$ cat config.mk
export PLATFORM = asap7
export DESIGN_NAME = dsp_result_collector
export DESIGN_NICKNAME = d
export VERILOG_FILES = /design/src/rtl/dsp_collector_pkg.sv /design/src/rtl/dsp_collector_fifo.sv /design/src/rtl/dsp_result_collector.sv
export SDC_FILE = /design/constraint.sdc
export NUM_CORES = 1
export LEC_CHECK = 0
export BUFFER_PORTS_ARGS = -buffer_cell BUFx2_ASAP7_75t_R
export CORE_UTILIZATION = 50
export CORNER = BC
export DETAILED_ROUTE_END_ITERATION = 16
export GPL_ROUTABILITY_DRIVEN = 0
export HOLD_SLACK_MARGIN = 5.0
export PLACE_DENSITY = 0.73
export SYNTH_ARGS = -nofsm -noshare
export SYNTH_HDL_FRONTEND = slang
export SYNTH_SLANG_ARGS = --single-unit
$ cat constraint.sdc
# times in ps, capacitances in fF
create_clock -name clk -period 195 [get_ports clk]
set_input_delay 9.75 -clock clk [delete_from_list [all_inputs] [get_ports clk]]
set_output_delay 9.75 -clock clk [all_outputs]
set_load 10 [all_outputs]
$ cat src/rtl/dsp_collector_pkg.sv
// Shared constants and helpers for the DSP48A1 result collector.
package dsp_collector_pkg;

    localparam int DSP_P_WIDTH     = 48;
    localparam int DSP_MAX_LATENCY = 4;
    localparam int DSP_TAG_WIDTH   = 4;

    function automatic int clog2(input int value);
        int r;
        r = 0;
        for (int v = value - 1; v > 0; v = v >> 1) r++;
        return r;
    endfunction

endpackage

$ cat src/rtl/dsp_collector_fifo.sv
// Show-ahead FIFO for captured DSP results; rd_data is always mem[rd_ptr].
// DEPTH must be a power of two so the pointers wrap by overflow.
module dsp_collector_fifo
    import dsp_collector_pkg::*;
#(
    parameter  int WIDTH = 48,
    parameter  int DEPTH = 4,
    localparam int AW    = clog2(DEPTH),
    localparam int LW    = clog2(DEPTH + 1)
) (
    input  logic             clk,
    input  logic             rst_n,
    input  logic             flush,
    input  logic             wr_en,
    input  logic [WIDTH-1:0] wr_data,
    input  logic             rd_en,
    output logic [WIDTH-1:0] rd_data,
    output logic [LW-1:0]    level,
    output logic             full,
    output logic             empty
);

    logic [DEPTH-1:0][WIDTH-1:0] mem;
    logic [AW-1:0]               wr_ptr;
    logic [AW-1:0]               rd_ptr;
    logic                        wr_fire;
    logic                        rd_fire;

    assign empty   = (level == '0);
    assign full    = (level == LW'(DEPTH));
    assign rd_fire = rd_en & ~empty;
    // A simultaneous read frees the slot, so a write at full is still accepted.
    assign wr_fire = wr_en & (~full | rd_fire);
    assign rd_data = mem[rd_ptr];

    // Storage is reset so the head reads as zero out of reset; flush leaves it alone.
    always_ff @(posedge clk or negedge rst_n) begin
        if (!rst_n) begin
            mem <= '0;
        end else if (wr_fire && !flush) begin
            mem[wr_ptr] <= wr_data;
        end
    end

    always_ff @(posedge clk or negedge rst_n) begin
        if (!rst_n) begin
            wr_ptr <= '0;
            rd_ptr <= '0;
            level  <= '0;
        end else if (flush) begin
            wr_ptr <= '0;
            rd_ptr <= '0;
            level  <= '0;
        end else begin
            if (wr_fire) wr_ptr <= wr_ptr + AW'(1);
            if (rd_fire) rd_ptr <= rd_ptr + AW'(1);
            if (wr_fire && !rd_fire)      level <= level + LW'(1);
            else if (rd_fire && !wr_fire) level <= level - LW'(1);
        end
    end

`ifndef SYNTHESIS
    overflow_a: assert property (@(posedge clk) disable iff (!rst_n)
        !(wr_en && full && !rd_en && !flush))
        else $error("dsp_collector_fifo: write while full was dropped");
`endif

endmodule

$ cat src/rtl/dsp_result_collector.sv
// Tracks operands issued into the DSP pipeline and captures P after LATENCY CE-qualified
// stages into a credit-throttled FIFO. Define DSP_COLLECTOR_TAG_EN to carry a 4-bit tag.
module dsp_result_collector
    import dsp_collector_pkg::*;
#(
    parameter  int P_WIDTH = DSP_P_WIDTH,
    parameter  int LATENCY = 2,
    parameter  int DEPTH   = 4,
    localparam int CW      = clog2(DEPTH + 1)
) (
    input  logic                     clk,
    input  logic                     rst_n,
    input  logic                     ce,
    input  logic                     flush,
    input  logic                     issue_valid,
    output logic                     issue_ready,
    input  logic [P_WIDTH-1:0]       p_in,
    output logic                     out_valid,
    input  logic                     out_ready,
    output logic [P_WIDTH-1:0]       out_data,
`ifdef DSP_COLLECTOR_TAG_EN
    input  logic [DSP_TAG_WIDTH-1:0] issue_tag,
    output logic [DSP_TAG_WIDTH-1:0] out_tag,
`endif
    output logic [CW-1:0]            level,
    output logic [CW-1:0]            in_flight
);

`ifdef DSP_COLLECTOR_TAG_EN
    localparam int FW = P_WIDTH + DSP_TAG_WIDTH;
    logic [DSP_TAG_WIDTH-1:0] cap_tag;
`else
    localparam int FW = P_WIDTH;
`endif

    logic          issue_fire;
    logic          cap;
    logic          full;
    logic          empty;
    logic [CW:0]   credits_used;
    logic [FW-1:0] wr_data;
    logic [FW-1:0] rd_data;

    // Every in-flight result owns a FIFO slot, so a capture can never find the FIFO full.
    assign credits_used = {1'b0, in_flight} + {1'b0, level};
    assign issue_ready  = credits_used < (CW + 1)'(DEPTH);
    assign issue_fire   = issue_valid & issue_ready & ce;
    assign out_valid    = ~empty;

    generate
        if (LATENCY == 0) begin : g_lat0
            assign cap = issue_fire;
`ifdef DSP_COLLECTOR_TAG_EN
            assign cap_tag = issue_tag;
`endif
        end else begin : g_lat
            logic [LATENCY-1:0] vld_pipe;

            always_ff @(posedge clk or negedge rst_n) begin
                if (!rst_n) begin
                    vld_pipe <= '0;
                end else if (flush) begin
                    vld_pipe <= '0;
                end else if (ce) begin
                    vld_pipe[0] <= issue_fire;
                    for (int i = 1; i < LATENCY; i++) vld_pipe[i] <= vld_pipe[i-1];
                end
            end

            // Capture only on a CE cycle, when the DSP P register has actually advanced.
            assign cap = vld_pipe[LATENCY-1] & ce;

`ifdef DSP_COLLECTOR_TAG_EN
            logic [LATENCY-1:0][DSP_TAG_WIDTH-1:0] tag_pipe;

            always_ff @(posedge clk or negedge rst_n) begin
                if (!rst_n) begin
                    tag_pipe <= '0;
                end else if (ce) begin
                    tag_pipe[0] <= issue_tag;
                    for (int i = 1; i < LATENCY; i++) tag_pipe[i] <= tag_pipe[i-1];
                end
            end

            assign cap_tag = tag_pipe[LATENCY-1];
`endif
        end
    endgenerate

    always_ff @(posedge clk or negedge rst_n) begin
        if (!rst_n) begin
            in_flight <= '0;
        end else if (flush) begin
            in_flight <= '0;
        end else if (issue_fire && !cap) begin
            in_flight <= in_flight + CW'(1);
        end else if (cap && !issue_fire) begin
            in_flight <= in_flight - CW'(1);
        end
    end

`ifdef DSP_COLLECTOR_TAG_EN
    assign wr_data           = {cap_tag, p_in};
    assign {out_tag, out_data} = rd_data;
`else
    assign wr_data  = p_in;
    assign out_data = rd_data;
`endif

    dsp_collector_fifo #(
        .WIDTH (FW),
        .DEPTH (DEPTH)
    ) u_fifo (
        .clk     (clk),
        .rst_n   (rst_n),
        .flush   (flush),
        .wr_en   (cap),
        .wr_data (wr_data),
        .rd_en   (out_ready),
        .rd_data (rd_data),
        .level   (level),
        .full    (full),
        .empty   (empty)
    );

endmodule

==> results of run 1 <==
-- final cells by class --
| type | count | area, µm² | area share |
|---|---|---|---|
| clock buffers | 42 | 6.55 | 0.0291 |
| clock inverters | 2 | 0.146 | 0.000649 |
| inverters | 110 | 4.99 | 0.0222 |
| multi-input cells | 692 | 74.7 | 0.332 |
| flip-flops and latches | 204 | 77.3 | 0.344 |
| well taps | 130 | 3.79 | 0.0169 |
| tie cells | 204 | 8.92 | 0.0397 |
| repair buffers | 512 | 48.4 | 0.215 |
-- registers in the layout (all words and copies together), names as in the netlist --
signal,count
g_lat.vld_pipe,2
in_flight,3
u_fifo.level,3
u_fifo.mem,192
u_fifo.rd_ptr,2
u_fifo.wr_ptr,2
-- what timing repair did --
action | 4_1_cts | 5_1_grt
setup buffers | 28 | 13
resized for setup | 263 | 127
pin swaps | 13 | 10
hold endpoints to repair | 314 | 0
endpoints found under the setup margin | 245 | 248
gates cloned | 43 | 1
hold buffers | 259 | 0
-- worst reg2reg max path: cells and delay by family (launching register included) --
| family | cells | stage delay [ps] |
|---|---|---|
| AO/OA/AOI/OAI | 1 | 13 |
| buffers and inverters | 4 | 75 |
| flip-flops | 1 | 46 |
| AND/OR/NAND/NOR | 3 | 84 |
-- worst max-delay path by stage --
stage | start | end | slack (ps) | cells after the start
floorplan | u_fifo.level[2] | in_flight[1] | -24 | 8
global placement | u_fifo.level[0] | in_flight[1] | -29 | 8
detailed placement | u_fifo.level[0] | in_flight[1] | -32 | 8
CTS | u_fifo.rd_ptr[0] | out_data[4] | -56 | 6
global route | u_fifo.rd_ptr[0] | out_data[37] | -67 | 6
finish | u_fifo.rd_ptr[0] | out_data[37] | -59 | 6
-- metrics by stage --
step | hold slack, ps | std cells | util | cell area (µm²) | setup slack, ps
after floorplan | -7.15 | 1281 | - | 165 | -23.9
after global placement | 26.2 | 1513 | 0.567 | 175 | -28.7
after detailed placement | 26.1 | 1513 | 0.567 | 175 | -32.1
after CTS | 5.06 | 1887 | 0.703 | 217 | -56.4
after global routing | 5.16 | 1896 | 0.728 | 225 | -67.2
final | 8.12 | 1896 | 0.728 | 225 | -58.9
-- cells in the mapped netlist --
library cell,number,area share
DFFASRHQNx1,204,0.50
OA211x2,52,0.039
NAND3x1,1,0.0010
AOI211x1,1,0.0011
AND4x1,3,0.0020
BUFx12f,16,0.027
OR3x1,3,0.0017
FAx1,1,0.0013
OAI21x1,1,0.00075
AO221x1,1,0.00094
AOI21x1,2,0.0015
NAND2x1,51,0.029
NOR3x1,2,0.0021
AND2x2,5,0.0028
AO21x1,251,0.14
AND5x2,4,0.0075
OA31x2,1,0.0014
AO22x1,1,0.00084
OR2x2,2,0.0011
INVx1,108,0.030
TIEHIx1,1,0.00028
BUFx2,38,0.018
AO21x2,42,0.028
INVx4,2,0.0011
BUFx3,18,0.010
XNOR2x2,4,0.0041
OA21x2,5,0.0033
NOR2x1,244,0.14
AND3x1,5,0.0028
OR4x1,2,0.0013
BUFx6f,7,0.0066
-- per-layer routing --
| metal | vias to the layer above | GRT usage |
|---|---|---|
| M5 | 0 | 0.0209 |
| M4 | 106 | 0.0260 |
| M6 | 0 | 0 |
| M3 | 1026 | 0.256 |
| M1 | 4672 | - |
| M7 | - | 0 |
| M2 | 7034 | 0.292 |
-- power breakdown --
group	switching (mW)	leakage [nW]	internal (mW)
Sequential	0.162	25.8	1.61
Clock	0.577	5.70	0.854
Combinational	1.32	115	1.11
-- logic make-up after synthesis --
family / after synthesis / share of synthesized area
flip-flops: 204 / 0.496
XOR/XNOR: 4 / 0.00412
AO/OA/AOI/OAI: 357 / 0.217
buffers and inverters: 189 / 0.0928
AND/OR/NAND/NOR: 322 / 0.188
other: 1 / 0.000281
adder cells (fa/ha/maj): 1 / 0.00131
==> impl_metrics.env, run 1 <==
export IMPL_cts_tree="built"
export IMPL_critPathTopFamily="buffers and inverters"
export IMPL_wl_m3_um=2030
export IMPL_ff2ff_setup_slack_ps=-39
export IMPL_grt_remaining_overflow=0
export IMPL_violations="setup timing"
export IMPL_cts_max_level=1
export IMPL_ys_seq_elements=204
export IMPL_syn_area_um2=156
export IMPL_dp_hpwl_um=1950
export IMPL_tightest_slew_ps=177
export IMPL_status="complete, but fails checks"
export IMPL_yosysWarnings=1
export IMPL_grt_pass1_vias=11800
export IMPL_finalHoldViolations=0
export IMPL_viasPerCell=6.77
export IMPL_highest_layer="M5"
export IMPL_num_io_pins=110
export IMPL_dr_pass1_iters=4
export IMPL_layout_commonest_cell="BUFx2"
export IMPL_slew_violations=0
export IMPL_holdCritPathClass="input pin to async pin"
export IMPL_rsz0062_at_grt="true"
export IMPL_min_period_over_period=1.30
export IMPL_final_nets=1804
export IMPL_synth_avg_cell_area_um2=0.145
export IMPL_die_y_um=19.7
export IMPL_path_cells="BUFx6f -> BUFx6f -> NAND2x1 -> OA211x2 -> AO21x1 -> BUFx3"
export IMPL_die_area_um2=386
export IMPL_synth_cell_types=31
export IMPL_n_fill_cell=1300
export IMPL_die_w_um=19.7
export IMPL_core_um2=309
export IMPL_vias=12800
export IMPL_wl_m4_um=551
export IMPL_synth_cells=1078
export IMPL_cap_viol_max_count=0
export IMPL_r2r_end="u_fifo.mem[57]"
export IMPL_peakVddDrop_mv=7.21
export IMPL_powerDensity_nw_per_um2=25000
export IMPL_track_usage=0.122
export IMPL_fin_tns_setup_ps=-6403
export IMPL_period_needed_ps=254
export IMPL_clock_fmax_mhz=3940
export IMPL_wl_per_cell_um=2.10
export IMPL_cts_root_buffer="BUFx4"
export IMPL_grt_first_pass_wirelength_um=6100
export IMPL_diodes=0
export IMPL_criticalPathCategory="flip-flop to primary output"
export IMPL_final_cell_mix="BUFx2 (331), AO21x1 (251), DFFASRHQNx1 (204), TIEHIx1 (204), NOR2x2 (142)"
export IMPL_critPathMaxStageDelay_ps=48
export IMPL_grt_max_degree=50
export IMPL_relSlewSlack=0.447
export IMPL_area_growth_pct=44.3
export IMPL_start_util=0.504
export IMPL_antenna_left=0
export IMPL_drtIter0Drc=327
export IMPL_clkSlewWorstSetupHoldPaths_ps=13
export IMPL_worst_path_max_fanout=21
export IMPL_critPathSlowestCell="DFFASRHQNx1"
export IMPL_rows=65
export IMPL_crit_buf_inv=3
export IMPL_cp_end_kind="primary output"
export IMPL_setup_ws_ps=-58.9
export IMPL_drive_gt1_frac=0.469
export IMPL_cp_start_kind="flip-flop"
export IMPL_wirelength_um=3970
export IMPL_numCtsBuffers=25
export IMPL_design_power_total_mw=5.63
export IMPL_clock_sinks=204
export IMPL_crit_path_frequent_cell="BUFx6f"
export IMPL_insertion_delay_ps=72
export IMPL_cp_arrival_ps=244
export IMPL_setup_violations=244
export IMPL_r2r_cells=8
export IMPL_drcViolationCount=0
export IMPL_clock_path_buffers=3
export IMPL_portBuffers=109
export IMPL_wirelength_m2_um=1300
export IMPL_worst_ep_required_time_ps=185
export IMPL_synth_seq_area_share=0.496
export IMPL_p_leak_nw=146
export IMPL_skew_ps=5.91
export IMPL_r2r_start="u_fifo.level[0]"
No activity file was read; power rests on OpenSTA's default activity.
==> inputs of run 2 (changes only) <==
CTS_BUF_LIST = BUFx8_ASAP7_75t_R BUFx16f_ASAP7_75t_R   (was unset)
==> impl_metrics.env, run 2 (synthesized netlist as in run 1, its figures left out) <==
export IMPL_dr_pass1_iters=3
export IMPL_rsz0062_at_grt="true"
export IMPL_die_area_um2=386
export IMPL_area_growth_pct=42.2
export IMPL_cp_end_kind="primary output"
export IMPL_powerDensity_nw_per_um2=24700
export IMPL_regMostFlops="u_fifo.mem"
export IMPL_clkSlewWorstSetupHoldPaths_ps=13
export IMPL_worst_ep_required_time_ps=185
export IMPL_worst_path_max_fanout=17
export IMPL_status="complete, but fails checks"
export IMPL_peakVddDrop_mv=7.05
export IMPL_clock_fmax_mhz=4100
export IMPL_cp_start_kind="flip-flop"
export IMPL_finalHoldViolations=0
export IMPL_final_cells=1851
export IMPL_fin_tns_setup_ps=-5535
export IMPL_holdCritPathClass="input pin to flip-flop"
export IMPL_die_w_um=19.7
export IMPL_grt_remaining_overflow=0
export IMPL_cts_max_level=1
export IMPL_cts_tree="built"
export IMPL_r2r_start="u_fifo.level[1]"
export IMPL_r2r_cells=8
export IMPL_insertion_delay_ps=62
export IMPL_clock_sinks=204
export IMPL_n_fill_cell=1378
export IMPL_dp_hpwl_um=1950
export IMPL_p_leak_nw=145
export IMPL_hold_slack_ps=9.44
export IMPL_grt_max_degree=50
export IMPL_setup_ws_ps=-48.6
export IMPL_start_util=0.504
export IMPL_drcViolationCount=0
export IMPL_final_cell_mix="BUFx2 (273), AO21x1 (251), DFFASRHQNx1 (204), TIEHIx1 (204), NOR2x2 (149)"
export IMPL_antenna_left=0
export IMPL_core_um2=309
export IMPL_violations="setup timing"
export IMPL_hold_start="flush"
export IMPL_final_nets=1759
export IMPL_portBuffers=109
export IMPL_top_regs="u_fifo.mem: 192 flops, in_flight: 3 flops, u_fifo.level: 3 flops"
export IMPL_period_needed_ps=244
export IMPL_drtIter0Drc=261
export IMPL_r2r_end="u_fifo.mem[57]"
export IMPL_criticalPathCategory="flip-flop to primary output"
export IMPL_grt_pass1_vias=11500
export IMPL_viasPerCell=6.70
export IMPL_slew_violations=0
export IMPL_numCtsBuffers=25
export IMPL_skew_ps=4.74
export IMPL_holdPathStages=6
export IMPL_cap_viol_max_count=0
export IMPL_layout_commonest_cell="BUFx2"
export IMPL_cp_arrival_ps=234
export IMPL_min_period_over_period=1.25
export IMPL_grt_first_pass_wirelength_um=5960
export IMPL_wirelength_um=3850
export IMPL_setup_violations=244
export IMPL_die_y_um=19.7
export IMPL_clock_path_buffers=3
export IMPL_track_usage=0.119
export IMPL_num_io_pins=110
export IMPL_dpl_cell_count=1513
export IMPL_cts_root_buffer="BUFx8"
export IMPL_largest_reg_flops=192
export IMPL_drive_gt1_frac=0.456
export IMPL_ff2ff_setup_slack_ps=-34
export IMPL_whs_endpoint="in_flight[1]"
export IMPL_rows=65
export IMPL_diodes=0
export IMPL_tightest_slew_ps=160
export IMPL_relSlewSlack=0.500
export IMPL_vias=12400
export IMPL_post_place_ws_ps=-32.1
export IMPL_wl_per_cell_um=2.08
## run 2: area by class of cell
class | instances | area, µm² | share of cell area
Multi-Input combinational cell | 692 | 75.1 | 0.339
Timing Repair Buffer | 467 | 45.4 | 0.205
Inverter | 110 | 4.99 | 0.0225
Tap cell | 130 | 3.79 | 0.0171
Sequential cell | 204 | 77.3 | 0.349
Clock buffer | 30 | 5.25 | 0.0237
Tie cell | 204 | 8.92 | 0.0403
Clock inverter | 14 | 0.729 | 0.00329
## run 2: report_power, final
group	switching [mW]	internal, mW	leakage, nW
registers	0.165	1.61	25.8
clock network	0.579	0.711	4.93
logic	1.31	1.09	115
## run 2: layer usage
metal  GRT usage  vias to the layer above  wire [µm]
M5        0.0219                        0        105
M2         0.287                     6762       1270
M3         0.247                      945       1950
M1             -                     4582          -
M4        0.0244                      105        524
M6             0                        0          0
M7             0                        -          0
## run 2: worst max path at each step
stage	slack [ps]	to	cells after the start	from
after floorplan	-24	in_flight[1]	8	u_fifo.level[2]
after global placement	-29	in_flight[1]	8	u_fifo.level[0]
after detailed placement	-32	in_flight[1]	8	u_fifo.level[0]
after CTS	-46	out_data[4]	6	u_fifo.rd_ptr[0]
after global routing	-54	out_data[9]	6	u_fifo.rd_ptr[0]
final	-49	out_data[11]	6	u_fifo.rd_ptr[0]
## run 2: timing repair
item | in CTS | in global routing
endpoints found under the setup margin | 244 | 248
endpoints found under the hold margin | 272 | 2
cloned | 43 | 1
resized for setup | 264 | 144
pin swaps | 12 | 10
hold buffers | 208 | 1
setup buffers | 34 | 12
## run 2: critical path: stages, from the launching register on
cell and delay [ps]:
DFFASRHQNx1 48, BUFx6f 20, BUFx6f 21, NAND2x1 8
OA211x2 26, AO21x1 16, BUFx3 21
## run 2: stage by stage
| stage | power (mW) | util | cell area, µm² |
|---|---|---|---|
| after floorplan | 3.31 | - | 165 |
| after global placement | 3.70 | 0.567 | 175 |
| after detailed placement | 3.71 | 0.567 | 175 |
| after CTS | 5.33 | 0.689 | 213 |
| after global routing | 5.60 | 0.717 | 222 |
| final | 5.46 | 0.717 | 222 |
==> inputs of run 3 (changes only) <==
PLACE_DENSITY = 0.71   (was 0.73)
clock period = 280 ps   (was 195 ps; I/O delays follow)
==> impl_metrics.env, run 3 (synthesized netlist as in run 1, its figures left out) <==
export IMPL_status="completed"
export IMPL_r2r_cells=7
export IMPL_grt_pass1_vias=10800
export IMPL_relSlewSlack=0.235
export IMPL_clock_fmax_mhz=3630
export IMPL_dp_hpwl_um=1920
export IMPL_viasPerCell=6.48
export IMPL_min_period_over_period=0.985
export IMPL_antenna_left=0
export IMPL_num_io_pins=110
export IMPL_track_usage=0.0978
export IMPL_regMostFlops="u_fifo.mem"
export IMPL_cp_start_kind="flip-flop"
export IMPL_drtIter0Drc=209
export IMPL_worst_path_max_fanout=52
export IMPL_tightest_slew_ps=245
export IMPL_diodes=0
export IMPL_skew_ps=4.14
export IMPL_worst_ep_required_time_ps=266
export IMPL_die_area_um2=386
export IMPL_rows=65
export IMPL_cts_max_level=1
export IMPL_cp_end_kind="primary output"
export IMPL_grt_remaining_overflow=0
export IMPL_critPathMaxStageDelay_ps=58
export IMPL_dr_pass1_iters=4
export IMPL_design_power_total_mw=3.57
export IMPL_top_regs="u_fifo.mem: 192 flops, in_flight: 3 flops, u_fifo.level: 3 flops"
export IMPL_cts_tree="built"
export IMPL_path_depth=5
export IMPL_grt_first_pass_wirelength_um=5090
export IMPL_vias=11500
export IMPL_numCtsBuffers=24
export IMPL_peakVddDrop_mv=4.62
export IMPL_portBuffers=109
export IMPL_largest_reg_flops=192
export IMPL_insertion_delay_ps=62
export IMPL_area_growth_pct=25.6
export IMPL_finalHoldViolations=0
export IMPL_die_w_um=19.7
export IMPL_cts_root_buffer="BUFx8"
export IMPL_p_leak_nw=109
export IMPL_path_cells="BUFx6f -> NAND2x1 -> OA211x2 -> AO21x1 -> BUFx2"
export IMPL_die_y_um=19.7
export IMPL_core_um2=309
export IMPL_clkSlewWorstSetupHoldPaths_ps=13
export IMPL_start_util=0.504
export IMPL_critPathTopFamily="buffers and inverters"
export IMPL_cp_arrival_ps=262
export IMPL_grt_max_degree=61
export IMPL_fin_area_um2=196
export IMPL_hold_slack_ps=6.77
export IMPL_cap_viol_max_count=0
export IMPL_holdPathStages=5
export IMPL_holdCritPathClass="input pin to flip-flop"
export IMPL_period_needed_ps=276
export IMPL_slew_violations=0
export IMPL_drive_gt1_frac=0.335
export IMPL_dpl_cell_count=1479
export IMPL_final_cells=1770
export IMPL_final_nets=1677
export IMPL_n_fill_cell=1613
export IMPL_critPathSlowestCell="DFFASRHQNx1"
export IMPL_layout_commonest_cell="BUFx2"
export IMPL_placed_area_um2=171
export IMPL_powerDensity_nw_per_um2=18200
export IMPL_clock_path_buffers=3
export IMPL_wl_per_cell_um=1.78
export IMPL_drcViolationCount=0
export IMPL_wirelength_um=3150
export IMPL_setup_violations=0
export IMPL_fin_tns_setup_ps=0
export IMPL_final_cell_mix="BUFx2 (349), AO21x1 (251), NOR2x1 (244)"
export IMPL_criticalPathCategory="flip-flop to primary output"
export IMPL_rsz0062_at_grt="false"
export IMPL_crit_buf_inv=2
export IMPL_clock_sinks=204
run 3: where the power goes:
part / internal (mW) / total, mW / switching, mW
sequential: 1.12 / 1.21 / 0.0917
clock: 0.540 / 0.939 / 0.399
combinational: 0.562 / 1.42 / 0.857
run 3: cell type report:
cell class              count  area (µm²)  area share
well taps                 130        3.79      0.0194
multi-input cells         684        64.0       0.327
repair buffers            394        30.5       0.156
tie cells                 204        8.92      0.0456
clock buffers              33        5.77      0.0295
clock inverters            11       0.569     0.00290
inverters                 110        4.91      0.0251
flip-flops and latches    204        77.3       0.395
run 3: routing by layer:
metal  wire, µm  track usage  share of wire
M7            0            0              0
M6            0            0              0
M5           77       0.0175          0.024
M4          367       0.0204           0.12
M3         1550        0.203           0.49
M2         1150        0.236           0.37
run 3: timing repair:
action / in CTS / in global routing
setup buffers: 0 / 4
endpoints found under the setup margin: 5 / 18
hold endpoints to repair: 261 / 0
pin swaps: 0 / 0
gates resized for setup: 1 / 5
cloned: 0 / 1
hold buffers: 243 / 0
run 3: worst register-to-register path, stage delays in order, from the launching register on:
cell,delay [ps]
DFFASRHQNx1,63
INVx4,11
OR4x1,44
AND5x2,49
BUFx6f,28
NOR2x1,31
AO21x1,13
BUFx2,13
run 3: worst paths after layout:
kind | start | end | slack, ps
hold reg to reg | u_fifo.mem[150] | u_fifo.mem[150] | 53
setup reg to reg | u_fifo.level[0] | u_fifo.mem[105] | 14
hold / removal | p_in[1] | u_fifo.mem[49] | 7
setup / recovery | u_fifo.rd_ptr[0] | out_data[6] | 4
min in group asynchronous | rst_n | u_fifo.mem[103] | 12
max in group asynchronous | rst_n | in_flight[1] | 171
run 3: metrics by stage:
stage               utilization  setup slack (ps)
floorplan                     -              54.7
global placement          0.554              38.9
detailed placement        0.554              35.7
CTS                       0.632              2.29
global route              0.634             0.349
finish                    0.634              4.15
